[src/rtl/uart_reg_bridge.sv]
// uart_reg_bridge: turns command bytes from the UART RX byte interface into
// single-register read/write transactions on a 7-bit-address register bus.
// A command byte with bit7=1 is a write: the next byte is the data. A command
// byte with bit7=0 is a read: the register value is returned over UART TX.
// Optional feature macro WR_ACK_EN: after each completed write, send ACK_BYTE.
module uart_reg_bridge #(
  parameter logic [15:0] TIMEOUT = 16'd50000
`ifdef WR_ACK_EN
  ,
  parameter logic [7:0]  ACK_BYTE = 8'hA5
`endif
) (
  input  logic       clk,
  input  logic       nRst,
  input  logic       rx_valid,
  input  logic [7:0] rx_data,
  input  logic       tx_busy,
  output logic       tx_start,
  output logic [7:0] tx_data,
  output logic [6:0] reg_addr,
  output logic [7:0] reg_wdata,
  output logic       reg_we,
  output logic       reg_re,
  input  logic [7:0] reg_rdata,
  output logic       err_timeout,
  output logic       err_overrun
);

  localparam int unsigned CNT_W  = 16;
  localparam int unsigned ADDR_W = 7;
  localparam int unsigned DATA_W = 8;

  typedef enum logic [2:0] {
    S_IDLE,
    S_WDATA,
    S_RCAP,
    S_SEND,
    S_SWAIT
  } state_t;

  state_t              state_q, state_d;
  logic [CNT_W-1:0]    cnt_q, cnt_d;
  logic                seen_busy_q, seen_busy_d;
  logic                tx_start_q, tx_start_d;
  logic [DATA_W-1:0]   tx_data_q, tx_data_d;
  logic [ADDR_W-1:0]   reg_addr_q, reg_addr_d;
  logic [DATA_W-1:0]   reg_wdata_q, reg_wdata_d;
  logic                reg_we_q, reg_we_d;
  logic                reg_re_q, reg_re_d;
  logic                err_timeout_q, err_timeout_d;
  logic                err_overrun_q, err_overrun_d;

  assign tx_start    = tx_start_q;
  assign tx_data     = tx_data_q;
  assign reg_addr    = reg_addr_q;
  assign reg_wdata   = reg_wdata_q;
  assign reg_we      = reg_we_q;
  assign reg_re      = reg_re_q;
  assign err_timeout = err_timeout_q;
  assign err_overrun = err_overrun_q;

  // State register and all registered outputs.
  always_ff @(posedge clk or negedge nRst) begin
    if (!nRst) begin
      state_q       <= S_IDLE;
      cnt_q         <= '0;
      seen_busy_q   <= 1'b0;
      tx_start_q    <= 1'b0;
      tx_data_q     <= '0;
      reg_addr_q    <= '0;
      reg_wdata_q   <= '0;
      reg_we_q      <= 1'b0;
      reg_re_q      <= 1'b0;
      err_timeout_q <= 1'b0;
      err_overrun_q <= 1'b0;
    end else begin
      state_q       <= state_d;
      cnt_q         <= cnt_d;
      seen_busy_q   <= seen_busy_d;
      tx_start_q    <= tx_start_d;
      tx_data_q     <= tx_data_d;
      reg_addr_q    <= reg_addr_d;
      reg_wdata_q   <= reg_wdata_d;
      reg_we_q      <= reg_we_d;
      reg_re_q      <= reg_re_d;
      err_timeout_q <= err_timeout_d;
      err_overrun_q <= err_overrun_d;
    end
  end

  // Next-state and output decode for the command parser.
  always_comb begin
    state_d       = state_q;
    cnt_d         = '0;
    seen_busy_d   = seen_busy_q;
    tx_start_d    = 1'b0;
    tx_data_d     = tx_data_q;
    reg_addr_d    = reg_addr_q;
    reg_wdata_d   = reg_wdata_q;
    reg_we_d      = 1'b0;
    reg_re_d      = 1'b0;
    err_timeout_d = 1'b0;
    err_overrun_d = 1'b0;

    case (state_q)
      S_IDLE: begin
        if (rx_valid) begin
          reg_addr_d = rx_data[ADDR_W-1:0];
          if (rx_data[7]) begin
            state_d = S_WDATA;
          end else begin
            reg_re_d = 1'b1;
            state_d  = S_RCAP;
          end
        end
      end

      S_WDATA: begin
        cnt_d = cnt_q + CNT_W'(1);
        if (rx_valid) begin
          // A byte arriving on the expiry cycle still completes the write.
          reg_wdata_d = rx_data;
          reg_we_d    = 1'b1;
`ifdef WR_ACK_EN
          tx_data_d   = ACK_BYTE;
          state_d     = S_SEND;
`else
          state_d     = S_IDLE;
`endif
        end else if (cnt_q == TIMEOUT - CNT_W'(1)) begin
          err_timeout_d = 1'b1;
          state_d       = S_IDLE;
        end
      end

      S_RCAP: begin
        err_overrun_d = rx_valid;
        // First RCAP cycle carries reg_re; read data is valid on the second,
        // where it is captured and the transmit request is issued directly
        // when the UART is free so the response starts three cycles after
        // the command byte.
        if (!reg_re_q) begin
          tx_data_d = reg_rdata;
          if (!tx_busy) begin
            tx_start_d  = 1'b1;
            seen_busy_d = 1'b0;
            state_d     = S_SWAIT;
          end else begin
            state_d = S_SEND;
          end
        end
      end

      S_SEND: begin
        err_overrun_d = rx_valid;
        if (!tx_busy) begin
          tx_start_d  = 1'b1;
          seen_busy_d = 1'b0;
          state_d     = S_SWAIT;
        end
      end

      S_SWAIT: begin
        err_overrun_d = rx_valid;
        // busy only rises the cycle after tx_start, so require a high first.
        if (tx_busy) begin
          seen_busy_d = 1'b1;
        end else if (seen_busy_q) begin
          state_d = S_IDLE;
        end
      end

      default: begin
        state_d = S_IDLE;
      end
    endcase
  end

endmodule
[config.mk]
export PLATFORM = ihp-sg13g2
export DESIGN_NAME = uart_reg_bridge
export DESIGN_NICKNAME = d
export VERILOG_FILES = /design/src/rtl/uart_reg_bridge.sv
export SDC_FILE = /design/constraint.sdc
export NUM_CORES = 1
export LEC_CHECK = 0
export ABC_CLOCK_PERIOD_IN_PS = 1110
export BUFFER_PORTS_ARGS = -buffer_cell sg13g2_buf_2
export CORE_ASPECT_RATIO = 1.2
export CORE_MARGIN = 22
export CORE_UTILIZATION = 50
export CTS_BUF_LIST = sg13g2_buf_2
export DETAILED_ROUTE_END_ITERATION = 8
export PLACE_DENSITY = 0.8
export SYNTH_ARGS = -nofsm -noshare
export SYNTH_HDL_FRONTEND = slang
export SYNTH_SLANG_ARGS = --single-unit
[constraint.sdc]
create_clock -name clk -period 1.11 [get_ports clk]
set_input_delay 0.0555 -clock clk [delete_from_list [all_inputs] [get_ports clk]]
set_output_delay 0.0555 -clock clk [all_outputs]
set_load 0.01 [all_outputs]
==> results of run 1 <==
where the power goes:
part / internal (mW) / switching [mW] / total, mW
registers: 3.07 / 0.192 / 3.26
logic: 0.766 / 0.607 / 1.37
clock network: 0.160 / 0.330 / 0.490
flip-flops by register name (all words and copies together) (netlist names):
register and cells:
cnt_q 16, reg_wdata 8, tx_data 8, reg_addr 7, state_q 3, err_overrun 1
err_timeout 1, reg_re 1, reg_we 1, seen_busy_q 1, tx_start 1
cell type report:
type,instances,share of cell area
Timing Repair Buffer,88,0.192
Multi-Input combinational cell,111,0.282
Sequential cell,48,0.504
Inverter,3,0.00350
Clock buffer,9,0.0175
repair_timing:
| action | 4_1_cts | 5_1_grt |
|---|---|---|
| pin swaps | 1 | 2 |
| setup endpoints to repair | 1 | 7 |
| cloned | 0 | 0 |
| hold endpoints to repair | 26 | 0 |
| setup buffers | 2 | 1 |
| resized for setup | 0 | 5 |
| hold buffers | 18 | 0 |
cell usage in the layout, fill, tap and decap left out, types with 8 or more instances in the layout:
cell / count
buf_1: 17
nand2_1: 8
mux2_1: 24
nor2_1: 18
buf_2: 62
dlygate4sd3_1: 18
dfrbpq_1: 46
xor2_1: 9
stage by stage:
| step | cell area, um2 | power [mW] |
|---|---|---|
| 2_1_floorplan | 3700 | 4.03 |
| 3_3_place_gp | 4250 | 4.61 |
| 3_5_place_dp | 4250 | 4.65 |
| 4_1_cts | 4640 | 5.15 |
| 5_1_grt | 4670 | 5.36 |
| 6_report | 4670 | 5.12 |
final timing paths:
path,depth (start not counted),start,end
max in group asynchronous,3,nRst,tx_data[5]$_DFFE_PN0P_
setup reg to reg,6,cnt_q[7]$_DFF_PN0_,cnt_q[11]$_DFF_PN0_
hold / removal,1,nRst,cnt_q[8]$_DFF_PN0_
setup / recovery,6,cnt_q[7]$_DFF_PN0_,cnt_q[11]$_DFF_PN0_
hold reg to reg,2,seen_busy_q$_DFFE_PN0P_,seen_busy_q$_DFFE_PN0P_
min in group clk,3,rx_data[7],reg_re$_DFF_PN0_
Yosys cell counts, types with 3 or more instances:
cell type  number  area share
mux2_1         24        0.12
nand4_1         4       0.012
nor2_1         18       0.035
nor3_1          7       0.017
inv_1           3      0.0044
nand3_1         6       0.015
nor2b_1         6       0.015
o21ai_1         5       0.012
dfrbpq_1       48        0.63
nand2_1         8       0.016
a21oi_1         3      0.0073
buf_1           5      0.0098
xnor2_1         6       0.024
nand2b_1        4      0.0098
xor2_1          9       0.035
per-layer routing:
| layer | track usage | up-vias |
|---|---|---|
| Metal1 | - | 796 |
| Metal2 | 0.146 | 652 |
| Metal3 | 0.0813 | 16 |
| Metal4 | 0 | 0 |
| Metal5 | 0 | - |
cells by family after synthesis:
group / after synthesis / share of synthesized area
AO/OA/AOI/OAI: 9 / 0.0230
XOR/XNOR: 15 / 0.0588
buffers and inverters: 8 / 0.0142
flip-flops: 48 / 0.635
multiplexers: 24 / 0.118
AND/OR/NAND/NOR: 63 / 0.151
worst max-delay path, stage by stage, from the launching register on:
cell	delay [ns]
dfrbpq_1	0.22
nand3_1	0.16
nor4_2	0.18
buf_1	0.13
nand2_1	0.06
xor2_1	0.11
nor2_1	0.06
==> results.sh, run 1 <==
export IMPL_synth_nets=187
export IMPL_drt_iter0_drc=58
export IMPL_worstMarginPinSlew_ns=0.211
export IMPL_syn_inst=167
export IMPL_p_per_area_nw_per_um2=1100
export IMPL_fin_setup_tns_ns=0
export IMPL_nFillCells=325
export IMPL_place_inst=229
export IMPL_diodes=0
export IMPL_ys_seq_area_frac=0.635
export IMPL_final_hold_violation_count=0
export IMPL_syn_area_per_cell_um2=22.2
export IMPL_top_layer="Metal4"
export IMPL_dp_hpwl_um=4870
export IMPL_post_route_period_util=0.955
export IMPL_dr_pass1_iters=4
export IMPL_grt_pass1_vias=1565
export IMPL_drv_fanout=0
export IMPL_avgRoutedWirePerCell_um=25.0
export IMPL_critPathLaunchType="flip-flop"
export IMPL_cts_tree="built"
export IMPL_finalCriticalPeriod_ns=1.06
export IMPL_route_metal4_wl_um=99
export IMPL_insertion_delay_ns=0.27
export IMPL_cts_max_level=3
export IMPL_synth_top_flop_cell="dfrbpq_1"
export IMPL_ys_ff_latch=48
export IMPL_core_area_um2=7100
export IMPL_area_delta_synth_final_pct=26.1
export IMPL_postRouteAntennaNets=0
export IMPL_n_tap_cell=0
export IMPL_pre_cts_slack_ns=0.0231
export IMPL_fmax_mhz=943
export IMPL_hold_slack_ns=0.0229
export IMPL_rrSetupSlack_ns=0.05
export IMPL_crit_arrival_ns=1.20
export IMPL_routed_wl_um=6470
export IMPL_overflow=0
export IMPL_setup_violations=0
export IMPL_grt_pass1_wl_um=10200
export IMPL_cts_max_path_buffers=2
export IMPL_wl_metal3_um=2700
export IMPL_port_buffers=47
export IMPL_grt_max_degree=9
export IMPL_fin_ws_ns=0.0499
export IMPL_hp_class="in2async"
export IMPL_cp_max_fo=4
export IMPL_final_cells=259
export IMPL_slew_headroom=0.916
export IMPL_rsz0062_at_grt="yes"
export IMPL_finClkSkew_ns=0.0113
export IMPL_multi_input_area_um2=1320
export IMPL_final_util=0.658
export IMPL_p_leak_nw=185
export IMPL_drive_above_1_share=0.259
export IMPL_vias=1464
export IMPL_num_io_pins=48
export IMPL_grt_usage=0.0548
export IMPL_wl_metal2_um=3680
export IMPL_synth_warnings=1
export IMPL_nNetsFinal=281
export IMPL_initial_core_util=0.522
export IMPL_vias_per_cell=5.65
export IMPL_root_buffer="buf_2"
export IMPL_cp_data_required_time_ns=1.25
export IMPL_antenna_found_initial=0
export IMPL_peakVddDrop_mv=5.33
export IMPL_gp_congestion=0.566
export IMPL_end_kind="flip-flop"
export IMPL_die_w_um=123
export IMPL_setup_worst_path_class="reg2reg"
export IMPL_drc=0
export IMPL_synth_distinct_cells=23
export IMPL_drv_slew=0
export IMPL_die_area_um2=16900
export IMPL_status="finished, final reports clean"
export IMPL_cts_sinks=48
export IMPL_syn_area_um2=3700
export IMPL_path_clk_slew_ns=0.07
export IMPL_die_y_um=138
export IMPL_register_area_um2=2360
export IMPL_cts_inserted_buffers=9
export IMPL_rows=24
export IMPL_cap_violations=0
Power figures use the tool's default switching activity.
==> inputs of run 2 (changes only) <==
--- a/config.mk
+++ b/config.mk
@@ -8,7 +8,7 @@
 export ABC_CLOCK_PERIOD_IN_PS = 1110
 export BUFFER_PORTS_ARGS = -buffer_cell sg13g2_buf_2
 export CORE_ASPECT_RATIO = 1.2
-export CORE_MARGIN = 22
+export CORE_MARGIN = 30
 export CORE_UTILIZATION = 50
 export CTS_BUF_LIST = sg13g2_buf_2
 export DETAILED_ROUTE_END_ITERATION = 8
==> run 2 against run 1 <==
Clock power rose by 2%. Utilization up 0.54 points. Total power increased by 0.18%. Via count grew 5.2%. Die area grew 26%. Count of clock-buffer cells in the layout did not move. Sequential cell count unchanged. Global-route usage shrank 0.64 points. First-iteration DRC count is 88% higher. Sequential share of layout area is 0.18 points lower. Critical endpoint is now state_q[0]$_DFFE_PN0P_. Largest cell class unchanged.
==> results.sh, run 2 (same netlist as run 1, synthesis figures left out) <==
export IMPL_status="finished, final reports clean"
export IMPL_num_io_pins=48
export IMPL_slew_headroom=0.915
export IMPL_gp_congestion=0.543
export IMPL_diodes=0
export IMPL_cap_violations=0
export IMPL_initial_core_util=0.522
export IMPL_p_per_area_nw_per_um2=1090
export IMPL_cts_max_path_buffers=2
export IMPL_avgRoutedWirePerCell_um=28.9
export IMPL_final_common_cell="buf_2"
export IMPL_setup_worst_path_class="reg2reg"
export IMPL_seqPwrFrac=0.640
export IMPL_setup_violations=0
export IMPL_routed_wl_um=7610
export IMPL_rrSetupSlack_ns=0.04
export IMPL_hp_class="in2async"
export IMPL_cp_data_required_time_ns=1.25
export IMPL_pre_cts_slack_ns=0.00450
export IMPL_power_switching_mw=1.15
export IMPL_largest_reg_flops=16
export IMPL_cts_inserted_buffers=9
export IMPL_finClkSkew_ns=0.00442
export IMPL_fin_setup_tns_ns=0
export IMPL_dr_pass1_iters=4
export IMPL_drv_slew=0
export IMPL_final_hold_violation_count=0
export IMPL_mostFrequentLayoutCells="buf_2, dfrbpq_1, mux2_1, buf_1"
export IMPL_fin_ws_ns=0.0385
export IMPL_rsz0062_at_grt="yes"
export IMPL_n_tap_cell=0
export IMPL_fmax_mhz=933
export IMPL_vias_per_cell=5.86
export IMPL_p_leak_nw=184
export IMPL_cts_max_level=3
export IMPL_grt_max_degree=9
export IMPL_peakVddDrop_mv=6.06
export IMPL_finalCriticalPeriod_ns=1.07
export IMPL_worstMarginPinSlew_ns=0.212
export IMPL_antenna_found_initial=0
export IMPL_drv_fanout=0
export IMPL_postRouteAntennaNets=0
export IMPL_core_area_um2=7100
export IMPL_final_cells=263
export IMPL_post_route_period_util=0.965
export IMPL_p_clk_frac=0.097
export IMPL_die_y_um=154
export IMPL_grt_pass1_vias=1558
export IMPL_regMostFlops="cnt_q"
export IMPL_drive_above_1_share=0.270
export IMPL_area_delta_synth_final_pct=27.1
export IMPL_insertion_delay_ns=0.26
export IMPL_drc=0
export IMPL_critPathLaunchType="flip-flop"
export IMPL_total_power_mw=5.13
export IMPL_power_frac_comb=0.263
export IMPL_overflow=0
export IMPL_end_kind="flip-flop"
export IMPL_cts_tree="built"
export IMPL_crit_arrival_ns=1.21
export IMPL_vias=1540
export IMPL_grt_usage=0.0484
export IMPL_drt_iter0_drc=109
export IMPL_nNetsFinal=285
export IMPL_root_buffer="buf_2"
export IMPL_path_clk_slew_ns=0.07
export IMPL_p_sw_frac=0.225
export IMPL_hold_slack_ns=0.0388
export IMPL_die_w_um=139
export IMPL_port_buffers=47
export IMPL_die_area_um2=21400
export IMPL_grt_pass1_wl_um=11200
export IMPL_cp_max_fo=5
export IMPL_place_inst=228
export IMPL_internal_power_mw=3.98
export IMPL_cts_sinks=48
export IMPL_dp_hpwl_um=5300
export IMPL_rows=24
run 2: cell count changes in the layout (fill, tap and decap cells not counted):
cell	change
dfrbpq_1	-6
dfrbpq_2	+6
buf_1	+7
nand2_1	-1
nand2_2	+1
buf_2	-3
run 2: path summary, 6_finish.rpt:
kind,start,end,depth (start not counted)
setup / recovery,cnt_q[10]$_DFF_PN0_,state_q[0]$_DFFE_PN0P_,5
hold / removal,nRst,cnt_q[0]$_DFF_PN0_,1
setup reg to reg,cnt_q[10]$_DFF_PN0_,state_q[0]$_DFFE_PN0P_,5
hold reg to reg,seen_busy_q$_DFFE_PN0P_,seen_busy_q$_DFFE_PN0P_,2
max in group asynchronous,nRst,reg_wdata[3]$_DFFE_PN0P_,3
min in group clk,seen_busy_q$_DFFE_PN0P_,seen_busy_q$_DFFE_PN0P_,2
run 2: final cells by class:
type | instances | area [um2]
inverter | 3 | 16.3
fill | 314 | 2390
sequential | 48 | 2370
multi-input combinational | 111 | 1320
timing repair buffer | 92 | 922
clock buffer | 9 | 81.6
run 2: through the flow:
step	instance area, um2	util
global placement	4230	0.597
CTS	4620	0.651
detailed placement	4230	0.597
finish	4710	0.663
floorplan	3700	-
global route	4710	0.663
run 2: worst max-delay path: stages (launching register included):
cell and delay [ns]:
dfrbpq_1 0.24, nor4_1 0.20, nand3_1 0.14, nor4_2 0.15
o21ai_1 0.09, mux2_1 0.13
run 2: routing by layer:
metal,GRT usage,share of wire,routed length (um)
Metal2,0.129,0.56,4290
Metal3,0.0716,0.40,3050
Metal4,0,0.036,273
Metal5,0,0,0
run 2: what timing repair did:
item / 4_1_cts / 5_1_grt
pin swaps: 0 / 3
setup buffers: 0 / 8
setup endpoints to repair: 2 / 6
hold buffers: 18 / 0
endpoints found under the hold margin: 26 / 0
resized for setup: 1 / 11
run 2: power by group through the flow:
stage	logic, mW	clock network, mW	registers (mW)
6_report	1.35	0.499	3.29
5_1_grt	1.48	0.574	3.33
4_1_cts	1.37	0.517	3.27
3_5_place_dp	1.32	0	3.32
3_3_place_gp	1.31	0	3.30
2_1_floorplan	0.659	0	3.37
==> inputs of run 3 (changes only) <==
--- a/config.mk
+++ b/config.mk
@@ -12,7 +12,7 @@
 export CORE_UTILIZATION = 50
 export CTS_BUF_LIST = sg13g2_buf_2
 export DETAILED_ROUTE_END_ITERATION = 8
-export PLACE_DENSITY = 0.8
+export PLACE_DENSITY_LB_ADDON = 0.05
 export SYNTH_ARGS = -nofsm -noshare
 export SYNTH_HDL_FRONTEND = slang
 export SYNTH_SLANG_ARGS = --single-unit
==> run 3 against run 2 <==
Routed wire length decreased by 8.6%. Setup slack worse by 0.0083 ns. Critical path depth increased by 1. Sequential power hardly changed. Fmax decreased by 0.77%. Combinational power barely moved. Largest cell class unchanged. Largest power group unchanged.
==> results.sh, run 3 (same netlist as run 1, synthesis figures left out) <==
export IMPL_path_clk_slew_ns=0.07
export IMPL_wl_metal2_um=4210
export IMPL_rows=24
export IMPL_fmax_mhz=926
export IMPL_stdcell_area_um2=4680
export IMPL_die_area_um2=21400
export IMPL_cp_data_required_time_ns=1.24
export IMPL_cts_inserted_buffers=9
export IMPL_avgRoutedWirePerCell_um=26.7
export IMPL_cts_tree="built"
export IMPL_cts_max_level=3
export IMPL_antenna_found_initial=0
export IMPL_nFillCells=337
export IMPL_diodes=0
export IMPL_hold_slack_ns=0.0333
export IMPL_dp_hpwl_um=5390
export IMPL_die_w_um=139
export IMPL_crit_arrival_ns=1.21
export IMPL_worstMarginPinSlew_ns=0.231
export IMPL_initial_core_util=0.522
export IMPL_multi_input_area_um2=1320
export IMPL_drv_fanout=0
export IMPL_place_inst=229
export IMPL_core_area_um2=7100
export IMPL_critPathLaunchType="flip-flop"
export IMPL_port_buffers=47
export IMPL_drv_slew=0
export IMPL_hp_class="in2async"
export IMPL_die_y_um=154
export IMPL_dr_pass1_iters=4
export IMPL_gp_congestion=0.534
export IMPL_grt_pass1_vias=1559
export IMPL_grt_max_degree=9
export IMPL_drc=0
export IMPL_total_power_mw=5.12
export IMPL_n_tap_cell=0
export IMPL_slew_headroom=0.908
export IMPL_largest_reg_flops=16
export IMPL_p_per_area_nw_per_um2=1090
export IMPL_routed_wl_um=6950
export IMPL_setup_worst_path_class="reg2reg"
export IMPL_reg2regPathDepth=6
export IMPL_cts_sinks=48
export IMPL_final_cells=260
export IMPL_end_kind="flip-flop"
export IMPL_insertion_delay_ns=0.26
export IMPL_peakVddDrop_mv=11.1
export IMPL_vias_per_cell=5.75
export IMPL_final_common_cell="buf_2"
export IMPL_wl_metal3_um=2670
export IMPL_drt_iter0_drc=54
export IMPL_nNetsFinal=282
export IMPL_p_leak_nw=182
export IMPL_mostFrequentLayoutCells="buf_2, dfrbpq_1, mux2_1"
export IMPL_finClkSkew_ns=0.00694
export IMPL_route_metal4_wl_um=73
export IMPL_overflow=0
export IMPL_post_route_period_util=0.973
export IMPL_root_buffer="buf_2"
export IMPL_area_delta_synth_final_pct=26.5
export IMPL_grt_usage=0.0448
export IMPL_finalCriticalPeriod_ns=1.08
export IMPL_final_hold_violation_count=0
export IMPL_grt_pass1_wl_um=10500
export IMPL_setup_violations=0
export IMPL_cp_max_fo=5
export IMPL_postRouteAntennaNets=0
export IMPL_rsz0062_at_grt="yes"
export IMPL_vias=1495
export IMPL_register_area_um2=2360
export IMPL_cap_violations=0
export IMPL_drive_above_1_share=0.246
export IMPL_num_io_pins=48
export IMPL_post_dp_cell_area_um2=4260
export IMPL_cts_max_path_buffers=2
export IMPL_status="finished, final reports clean"
export IMPL_regMostFlops="cnt_q"
-- run 3: per-stage QoR --
stage               utilization  setup TNS, ns  setup slack (ns)
finish                    0.660              0            0.0302
global route              0.660         -0.234           -0.0618
CTS                       0.653       -0.00304          -0.00304
detailed placement        0.600        -0.0287           -0.0287
global placement          0.600              0            0.0506
floorplan                     -              0            0.0465
-- run 3: area by class of cell --
class	instances	share of cell area
repair buffers	89	0.195
clock buffers	9	0.0174
inverters	3	0.00349
multi-input cells	111	0.281
flip-flops and latches	48	0.503
-- run 3: worst paths after layout --
check	endpoint	slack [ns]	startpoint
max	cnt_q[11]$_DFF_PN0_	0.03	cnt_q[4]$_DFF_PN0_
min	cnt_q[13]$_DFF_PN0_	0.03	nRst
max reg2reg	cnt_q[11]$_DFF_PN0_	0.03	cnt_q[4]$_DFF_PN0_
min reg2reg	reg_wdata[4]$_DFFE_PN0P_	0.32	reg_wdata[4]$_DFFE_PN0P_
max in group asynchronous	reg_addr[5]$_DFFE_PN0P_	0.70	nRst
min in group clk	reg_re$_DFF_PN0_	0.32	rx_data[7]
-- run 3: routing by layer --
layer / GRT usage / up-vias / share of wire
Metal1: - / 799 / -
Metal5: 0 / - / 0
Metal3: 0.0616 / 12 / 0.38
Metal2: 0.125 / 684 / 0.61
Metal4: 0 / 0 / 0.010
-- run 3: critical path, stage by stage, from the launching register on --
cell and delay (ns):
dfrbpq_1 0.24, nand3_1 0.16, nor4_2 0.20, buf_1 0.13, nand2_1 0.07, xor2_1 0.10, nor2_1 0.05
-- run 3: power by group --
group / internal [mW] / total (mW) / switching, mW
logic: 0.755 / 1.36 / 0.600
registers: 3.07 / 3.27 / 0.202
clock network: 0.160 / 0.491 / 0.330
total: 3.98 / 5.12 / 1.13
-- run 3: what timing repair did --
action | 4_1_cts | 5_1_grt
setup buffers | 2 | 2
hold buffers | 17 | 1
hold endpoints to repair | 22 | 2
pin swaps | 1 | 6
endpoints found under the setup margin | 4 | 9
resized for setup | 0 | 4
gates cloned | 0 | 0
